`config.mk`:
```
export PLATFORM = asap7
export DESIGN_NAME = bcd_scan_driver_flat
export DESIGN_NICKNAME = d
export VERILOG_FILES = /design/src/rtl/bcd_scan_driver_if.sv /design/src/rtl/bcd_scan_driver.sv /design/src/flat_wrapper.sv
export SDC_FILE = /design/constraint.sdc
export NUM_CORES = 1
export LEC_CHECK = 0
export ABC_AREA = 1
export BUFFER_PORTS_ARGS = -buffer_cell BUFx2_ASAP7_75t_R
export CAP_MARGIN = 30
export CORE_AREA = 1 1 17.6 9.6
export CORNER = TC
export CTS_BUF_LIST = BUFx4_ASAP7_75t_R BUFx8_ASAP7_75t_R BUFx16f_ASAP7_75t_R
export CTS_CLUSTER_SIZE = 30
export DETAILED_ROUTE_END_ITERATION = 8
export DIE_AREA = 0 0 18.6 10.6
export HOLD_SLACK_MARGIN = 10.0
export PLACE_DENSITY = 0.71
export SYNTH_ARGS = -nofsm -noshare
export SYNTH_HDL_FRONTEND = slang
export SYNTH_SLANG_ARGS = --single-unit
```
`constraint.sdc`:
```
# times in ps, capacitances in fF
create_clock -name clk -period 220 [get_ports clk]
set_input_delay 11 -clock clk [delete_from_list [all_inputs] [get_ports clk]]
set_output_delay 11 -clock clk [all_outputs]
set_load 0.5 [all_outputs]
```
`src/rtl/bcd_scan_driver_if.sv`:
```
// Load/display bundle between the ALU result source, the BCD scan driver and the 7-seg decoder.
// The master side drives load/value/blank_lz; the slave side returns busy/done and the scan outputs.
interface bcd_scan_driver_if;
    logic        load;
    logic [15:0] value;
    logic        blank_lz;
    logic        busy;
    logic        done;
    logic [3:0]  nibble;
    logic [4:0]  an;

    modport master (output load, value, blank_lz, input busy, done, nibble, an);
    modport slave  (input load, value, blank_lz, output busy, done, nibble, an);
endinterface

```
`src/rtl/bcd_scan_driver.sv`:
```
// Binary->5-digit BCD (double-dabble, 17-cycle busy, done pulse after) feeding a multiplexed 7-seg decoder.
// Latency: load to done = 18 cycles; backpressure: load is dropped (not queued) while busy.
module bcd_scan_driver #(
    parameter int CLK_DIV = 50000
) (
    input  logic           clk,
    input  logic           rst,
    bcd_scan_driver_if.slave bus
);
    localparam int PW = (CLK_DIV > 1) ? $clog2(CLK_DIV) : 1;
    localparam logic [PW-1:0] PRE_MAX = PW'(CLK_DIV - 1);

    typedef enum logic [1:0] {IDLE, CONV, DONE} state_t;

    state_t       state;
    logic [35:0]  sr;
    logic [35:0]  sr_adj;
    logic [3:0]   cnt;
    logic [19:0]  bcd_q;
    logic         busy_q;
    logic         done_q;

    logic [PW-1:0] presc;
    logic [2:0]    idx;
    logic          tick;
    logic [19:0]   upper;
    logic          blank;

    // Add-3 correction on every BCD field before the shift keeps each field <= 9 afterwards.
    always_comb begin
        sr_adj = sr;
        for (int i = 0; i < 5; i++) begin
            if (sr[16 + 4*i +: 4] >= 4'd5)
                sr_adj[16 + 4*i +: 4] = sr[16 + 4*i +: 4] + 4'd3;
        end
    end

    always_ff @(posedge clk or posedge rst) begin
        if (rst) begin
            state  <= IDLE;
            sr     <= '0;
            cnt    <= '0;
            bcd_q  <= '0;
            busy_q <= 1'b0;
            done_q <= 1'b0;
        end else begin
            done_q <= 1'b0;
            case (state)
                IDLE: begin
                    if (bus.load) begin
                        sr     <= {20'b0, bus.value};
                        cnt    <= '0;
                        state  <= CONV;
                        busy_q <= 1'b1;
                    end
                end
                CONV: begin
                    sr  <= {sr_adj[34:0], 1'b0};
                    cnt <= cnt + 4'd1;
                    if (cnt == 4'd15)
                        state <= DONE;
                end
                DONE: begin
                    // Whole-word update so the display never shows a partially converted value.
                    bcd_q  <= sr[35:16];
                    state  <= IDLE;
                    busy_q <= 1'b0;
                    done_q <= 1'b1;
                end
                default: begin
                    state  <= IDLE;
                    busy_q <= 1'b0;
                end
            endcase
        end
    end

    assign tick = (presc == PRE_MAX);

    always_ff @(posedge clk or posedge rst) begin
        if (rst) begin
            presc <= '0;
            idx   <= '0;
        end else begin
            presc <= tick ? '0 : presc + 1'b1;
            if (tick)
                idx <= (idx == 3'd4) ? 3'd0 : idx + 3'd1;
        end
    end

    // upper holds digits idx..4 aligned to bit 0: its low nibble is the active digit.
    assign upper = bcd_q >> {idx, 2'b00};
    assign blank = bus.blank_lz && (idx != 3'd0) && (upper == 20'd0);

    assign bus.busy   = busy_q;
    assign bus.done   = done_q;
    assign bus.an     = ~(5'b00001 << idx);
    assign bus.nibble = blank ? 4'hF : upper[3:0];
endmodule
```
`src/flat_wrapper.sv`:
```
// flat-port wrapper written by rule: the top's interface ports become plain ports
module bcd_scan_driver_flat 
#(
    parameter int CLK_DIV = 50000
)
  (clk, rst, bus_load, bus_value, bus_blank_lz, bus_busy, bus_done, bus_nibble, bus_an);
  bcd_scan_driver_if bus_i ();
  input  logic clk;
  input  logic rst;
  input wire logic [$bits(bus_i.load)-1:0] bus_load;
  input wire logic [$bits(bus_i.value)-1:0] bus_value;
  input wire logic [$bits(bus_i.blank_lz)-1:0] bus_blank_lz;
  output wire logic [$bits(bus_i.busy)-1:0] bus_busy;
  output wire logic [$bits(bus_i.done)-1:0] bus_done;
  output wire logic [$bits(bus_i.nibble)-1:0] bus_nibble;
  output wire logic [$bits(bus_i.an)-1:0] bus_an;
  assign bus_i.load = bus_load;
  assign bus_i.value = bus_value;
  assign bus_i.blank_lz = bus_blank_lz;
  assign bus_busy = bus_i.busy;
  assign bus_done = bus_i.done;
  assign bus_nibble = bus_i.nibble;
  assign bus_an = bus_i.an;
  bcd_scan_driver #(.CLK_DIV(CLK_DIV)) u_core (.clk(clk), .rst(rst), .bus(bus_i));
endmodule
```
==> results of run 1 <==
==> stage by stage <==
stage	setup slack, ps	util	power [mW]
global placement	-32.3	0.588	1.74
finish	-104	0.655	2.11
floorplan	-18.0	-	1.54
global route	-119	0.655	2.19
CTS	-103	0.644	2.07
detailed placement	-35.9	0.588	1.75
==> final cells by class <==
type | instances | area, um2 | area share
Sequential cell | 83 | 31.5 | 0.347
Clock buffer | 12 | 1.22 | 0.0135
Inverter | 61 | 3.06 | 0.0338
Timing Repair inverter | 1 | 0.0875 | 0.000966
Tie cell | 83 | 3.63 | 0.0401
Tap cell | 62 | 1.81 | 0.0200
Timing Repair Buffer | 178 | 16.8 | 0.185
Clock inverter | 4 | 0.321 | 0.00354
Multi-Input combinational cell | 303 | 32.2 | 0.356
==> routing by layer <==
metal  global-route usage  part of all wire  vias to the layer above
M1                      -                 -                     1971
M2                  0.224              0.42                     2833
M3                  0.163              0.47                      272
M4                 0.0266             0.099                       34
M5                 0.0148             0.016                        0
M6                      0                 0                        0
M7                      0                 0                        -
==> state kept, by name, indices dropped and copies added (netlist names) <==
register         flops
u_core.sr           36
u_core.bcd_q        20
u_core.presc        16
u_core.cnt           4
u_core.idx           3
u_core.state         2
u_core.bus.busy      1
u_core.bus.done      1
==> cell families (layout without fill, tap and decap cells) <==
logic type / after synthesis / in the layout / share of synthesized area
DFF: 83 / 83 / 0.465
xor gates and xnor gates: 13 / 13 / 0.0308
AOI/OAI and AO/OA: 138 / 138 / 0.226
buffers and inverters: 81 / 256 / 0.0707
other: 1 / 83 / 0.000647
and+or+nand+nor: 151 / 152 / 0.207
==> worst min-delay path by stage <==
| stage | start | end | slack (ps) | cells after the start |
|---|---|---|---|---|
| after floorplan | bus_value[0] | u_core.sr[0] | 18 | 1 |
| after global placement | rst | u_core.bus.busy | 31 | 2 |
| after detailed placement | rst | u_core.bus.busy | 31 | 2 |
| after CTS | bus_value[0] | u_core.sr[0] | 11 | 5 |
| after global routing | bus_value[0] | u_core.sr[0] | 10 | 5 |
| final | bus_value[0] | u_core.sr[0] | 13 | 5 |
==> critical path, stage by stage (launching register included) <==
cell,delay [ps]
DFFASRHQNx1,68
BUFx6f,31
BUFx6f,25
NOR2x1,12
OAI21x1,14
NAND2x1,16
AOI21x1,18
NAND3x2,29
OAI21x1,13
BUFx3,19
==> placed cells by master (no fill, tap or decap), types with 2 or more instances in the layout <==
| master | count |
|---|---|
| AND2x4 | 2 |
| BUFx4 | 12 |
| OR3x1 | 17 |
| OAI22x1 | 9 |
| AO21x1 | 52 |
| BUFx2 | 75 |
| OA21x2 | 13 |
| AO22x1 | 7 |
| NAND2x1 | 34 |
| AO32x1 | 7 |
| XOR2x2 | 13 |
| NAND2x2 | 7 |
| OAI21x1 | 13 |
| BUFx12f | 3 |
| INVx1 | 49 |
| AND3x1 | 10 |
| AOI21x1 | 19 |
| AND2x2 | 10 |
| BUFx10 | 2 |
| NOR2x2 | 7 |
| INVx2 | 7 |
| BUFx3 | 79 |
| DFFASRHQNx1 | 83 |
| NOR2x1 | 56 |
| TIEHIx1 | 83 |
| NAND3x2 | 2 |
| BUFx6f | 16 |
| AND4x1 | 5 |
| INVx4 | 3 |
| AOI22x1 | 17 |
| INVx3 | 4 |
==> timing repair <==
item	in CTS	in global routing
hold buffers	49	1
setup endpoints to repair	19	36
setup buffers	12	5
gates cloned	3	3
pin swaps	13	14
hold endpoints to repair	61	1
resized for setup	25	12
==> power by group through the flow <==
| stage | Sequential, mW | Clock [mW] | Combinational, mW |
|---|---|---|---|
| 4_1_cts | 0.695 | 0.264 | 1.11 |
| 2_1_floorplan | 0.715 | 0 | 0.821 |
| 3_5_place_dp | 0.706 | 0 | 1.05 |
| 3_3_place_gp | 0.704 | 0 | 1.04 |
| 6_report | 0.695 | 0.262 | 1.15 |
| 5_1_grt | 0.706 | 0.278 | 1.21 |
==> results.ini, run 1 <==
[grt]
first_global_vias = 4829
grt_overflow_total = 0
grt_pass1_wl_um = 2250
grt_start_max_net_pins = 41
track_usage = 0.0872

[die]
die_area_um2 = 197
start_util = 0.489
core_area_um2 = 138
die_h_um = 10.6
num_rows = 31
ios = 31
fp.dieW_um = 18.6

[timing]
finalCriticalPeriod_ps = 324
slew_headroom = 0.783
fmax_ghz = 3.09
whs_ps = 12.8
finalSetupViolCount = 17
period_share = 1.47
fin_setup_tns_ps = -643
setup_ws_ps = -104
rsz0062_at_grt = true
final_max_slew_viol_count = 0
hold_viol_final = 0
worst_pin_slew_ps = 69.4
skew_ps = 4.62

[placement]
portBuffers = 30
place.detailed.hpwl_um = 925
dp.cells = 698
gp_congestion = 0.575
dpl-instance-area_um2 = 81.4

[detailed_routing]
wirelength_um = 1370
drt_iter0_drc = 141
dr_wl_m4_um = 135
viasPerCell = 6.49
ant_nets = 0
wl_per_cell_um = 1.74
drt-m2-wl_um = 570
vias = 5110
drtPass1Iterations = 4
route.m3.wl_um = 637
drcViolationCount = 0

[clocking]
path_clk_slew_ps = 26
max-clock-path-buffers = 2
clkSinkCount = 83
cts_tree = built
cts-root-buf = BUFx4
clock_latency_ps = 64
cts.htree.levels = 3
cts_buffers = 9

[flow_run]
cap_violations = 0

[pwr]
seq_power_share = 0.329
power_leakage_nw = 79.4
power_density_nw_per_um2 = 23300
p_sw_frac = 0.386
ir_drop_mv = 12.0
internal_power_mw = 1.30
p_switching_uw = 814
clock_power_share = 0.124
power_frac_comb = 0.546

[synth]
synth.avg_cell_area_um2 = 0.145
ys_seq_area_frac = 0.465
ys_warn_count = 1
synth_top_area_frac = 0.465
synth_top_cell_by_area = DFFASRHQNx1
synth_commonest_cells = 83 x DFFASRHQNx1, 60 x NOR2x1, 54 x INVx1, 52 x AO21x1, 38 x NAND2x1
synthArstFlopShare = 1.00
syn_inst = 467
yosys-top-cells-area = DFFASRHQNx1 47%, NOR2x1 7.8%, AO21x1 6.7%, NAND2x1 4.9%, AOI22x1 3.7%
yosysMostFrequentCell = DFFASRHQNx1
synth_ff_type = DFFASRHQNx1
synth_seq_cells = 83
netlist_area_um2 = 67.7
ys_types = 31

[worst_setup_path]
r2r-start = u_core.idx[0]
crit_type = flip-flop to output port
endpoint = bus_nibble[2]
r2r_slack_ps = -19
crit_required_ps = 209
critPathLaunchType = flip-flop
crit_start = u_core.idx[0]
r2r_cells = 8
cp-end-kind = output port
cp.arrival_ps = 313
critPathMaxFanout = 8
r2r_end = u_core.idx[0]

[worst_hold_path]
hold_path.class = input pin to flip-flop

[final_layout]
final_area_um2 = 90.6
nFillCells = 693
stdcell_count = 787
nets = 740
layout-area-overhead-vs-synth_pct = 33.9
layout-drive-gt1-share = 0.361
diodes = 0

[status]
failed_checks = setup timing
outcome = complete, but fails checks

(Power assumes the default switching activity.)
==> run 2: changes to the inputs <==
- ABC_AREA: 1 -> unset
- CORE_AREA: 1 1 17.6 9.6 -> 1 1 17.4 9.5
- DIE_AREA: 0 0 18.6 10.6 -> 0 0 18.4 10.5
==> run 2 against run 1 <==
  * The flow still finishes with violations (setup timing)
  * Die area shrank 2.0%
  * Fmax shrank 6.1%
  * Wire length grew 3.2%
  * Core utilization grew 0.11 points
  * Sequential share of layout area grew 0.29 points
  * Final area shrank 0.82%
  * First-iteration DRC count shrank 40%
  * Worst hold slack gained 0.75 ps
  * Critical path depth shrank 2
  * Highest routed layer unchanged
==> results.ini, run 2 <==
[die]
num_rows = 31  ; unchanged
start_util = 0.481  ; -0.00836
ios = 31  ; unchanged
die_area_um2 = 193  ; -2.0%
die_h_um = 10.5  ; -0.94%
fp.dieW_um = 18.4  ; -1.1%
core_area_um2 = 137  ; -0.98%

[pwr]
power_density_nw_per_um2 = 24500  ; +5.3%
power_leakage_nw = 83.8  ; +5.5%
ir_drop_mv = 9.35  ; -22%
finalPower_mw = 2.20  ; +4.5%

[detailed_routing]
dr_wl_m4_um = 166  ; +23%
highest_layer = M5
drcViolationCount = 0  ; unchanged
viasPerCell = 6.91  ; +6.5%
drtPass1Iterations = 4  ; unchanged
wirelength_um = 1410  ; +3.2%
ant_nets = 0  ; unchanged
route.m3.wl_um = 657  ; +3.1%
vias = 5253  ; +2.8%
wl_per_cell_um = 1.86  ; +6.9%
drt-m2-wl_um = 550  ; -3.5%
drt_iter0_drc = 85  ; -40%

[timing]
period_share = 1.57  ; +0.0950
hold_viol_final = 0  ; unchanged
skew_ps = 4.57  ; -0.0465 ps
fin_setup_tns_ps = -1376  ; -733 ps
slew_headroom = 0.760  ; -0.0229
final_max_slew_viol_count = 0  ; unchanged
rsz0062_at_grt = true
worst_pin_slew_ps = 76.7  ; +7.32 ps
finalCriticalPeriod_ps = 345  ; +20.9 ps
finalSetupViolCount = 63  ; +46
setup_ws_ps = -125  ; -20.9 ps
fmax_ghz = 2.90  ; -6.1%

[status]
failed_checks = setup timing
outcome = complete, but fails checks

[clocking]
path_clk_slew_ps = 26  ; about the same
cts.htree.levels = 3  ; unchanged
max-clock-path-buffers = 2  ; unchanged
clock_latency_ps = 65  ; about the same
cts_tree = built
cts_buffers = 9  ; unchanged
cts-root-buf = BUFx4
clkSinkCount = 83  ; unchanged

[synth]
synth_top_area_frac = 0.478  ; +0.0128
synth_seq_cells = 83  ; unchanged
synth-simple-area-share = 0.181  ; -0.0258
synthArstFlopShare = 1.00  ; unchanged
synth_comb_area_leader = compound AO/OA/AOI/OAI gates
ys_seq_area_frac = 0.478  ; +0.0128
synth_ff_type = DFFASRHQNx1
synth_top_cell_by_area = DFFASRHQNx1
synth-compound-area-share = 0.246  ; +0.0197
ys_types = 28  ; -9.7%
netlist_area_um2 = 65.8  ; -2.7%
synth_commonest_cells = 83 x DFFASRHQNx1, 39 x NAND2x1, 32 x INVx1, 30 x AOI21x1, 30 x BUFx2
syn_inst = 432  ; -7.5%
synth.avg_cell_area_um2 = 0.152  ; +5.2%
synth-xor-area-share = 0.0368  ; +0.00594
yosysMostFrequentCell = DFFASRHQNx1
yosys-top-cells-area = DFFASRHQNx1 48%, AOI21x1 5.3%, NAND2x1 5.2%, OA211x2 3.7%, AND3x1 3.5%
ys_warn_count = 1  ; unchanged
synthAdderAreaFrac = 0  ; unchanged

[worst_setup_path]
crit_type = flip-flop to output port
cp.arrival_ps = 334  ; +21 ps
crit_required_ps = 209  ; about the same
crit_start = u_core.idx[1]
critPathLaunchType = flip-flop
cp-end-kind = output port
r2r-start = u_core.presc[2]
critPathMaxFanout = 9  ; +1

[worst_hold_path]
min_from = bus_value[0]
hold_path.class = input pin to flip-flop

[grt]
grt_start_max_net_pins = 39  ; -4.9%
grt_pass1_wl_um = 2180  ; -3.2%
track_usage = 0.0854  ; -0.00179
grt_overflow_total = 0  ; unchanged
first_global_vias = 4667  ; -3.4%

[final_layout]
most-common-layout-cells = 99 x BUFx3, 83 x DFFASRHQNx1, 83 x TIEHIx1
largest_reg_flops = 36  ; unchanged
layout-drive-gt1-share = 0.453  ; +0.0913
reg.largest.list = u_core.sr (36), u_core.bcd_q (20), u_core.presc (16)
layout-area-overhead-vs-synth_pct = 36.5
finish.utilization = 0.656  ; +0.00106
layout_commonest_cell = BUFx3
nets = 714  ; -3.5%
top_register = u_core.sr
final_area_um2 = 89.9  ; -0.82%
diodes = 0  ; unchanged

[flow_run]
cap_violations = 0  ; unchanged

[placement]
dpl-instance-area_um2 = 79.7  ; -2.1%
portBuffers = 30  ; unchanged
place.detailed.hpwl_um = 937  ; +1.3%
gp_congestion = 0.560  ; -2.6%
place_ws_ps = -51.7  ; -15.8 ps

==> run 2: what timing repair did <==
| item | CTS | global route |
|---|---|---|
| gates cloned | 2 | 5 |
| gates resized for setup | 21 | 31 |
| endpoints found under the hold margin | 100 | 0 |
| endpoints found under the setup margin | 30 | 53 |
| pin swaps | 25 | 19 |
| setup buffers | 10 | 28 |
| hold buffers | 38 | 0 |
==> run 2: per-stage QoR <==
| step | hold WS [ps] | cells |
|---|---|---|
| floorplan | 30.0 | 514 |
| global placement | 27.1 | 662 |
| detailed placement | 27.0 | 662 |
| CTS | 10.8 | 727 |
| global route | 12.8 | 760 |
| finish | 13.6 | 760 |
==> run 2: cell families (layout without fill, tap and decap cells) <==
logic type | Yosys count | after routing
compound gates | 137 | 139
simple gates | 132 | 132
flops | 83 | 83
buf+inv | 64 | 246
xor+xnor | 15 | 15
other cells | 1 | 83
==> run 2: layout make-up <==
cell class | count | area [um2]
clock buffer | 9 | 0.919
clock inverter | 6 | 0.510
fill | 654 | 47.1
inverter | 32 | 1.62
multi-input combinational | 286 | 31.3
sequential | 83 | 31.5
tap | 62 | 1.81
tie | 83 | 3.63
timing repair buffer | 199 | 18.6
==> run 2: worst paths after layout <==
kind	endpoint	slack [ps]	depth (start not counted)
worst max-delay path	bus_nibble[0]	-125	7
worst min-delay path	u_core.sr[0]	14	5
worst max register to register	u_core.presc[15]	-52	5
worst min register to register	u_core.sr[11]	55	1
max in group asynchronous	u_core.sr[4]	157	6
min in group asynchronous	u_core.sr[9]	21	6
==> run 2: metal layers <==
layer | track usage | up-vias
M7 | 0 | -
M3 | 0.160 | 369
M1 | - | 1954
M5 | 0.0172 | 0
M4 | 0.0227 | 44
M2 | 0.218 | 2886
M6 | 0 | 0
==> run 2: worst max-delay path: stages (launching register included) <==
cell	delay, ps
DFFASRHQNx1	76
BUFx6f	29
AND2x2	21
AO211x2	24
AND5x1	42
AND4x2	40
OR3x1	19
BUFx2	17
==> run 2: where the power goes <==
part / internal, mW / switching (mW) / total, mW
clock: 0.0867 / 0.160 / 0.247
combinational: 0.676 / 0.531 / 1.21
sequential: 0.582 / 0.168 / 0.751
total: 1.35 / 0.859 / 2.20
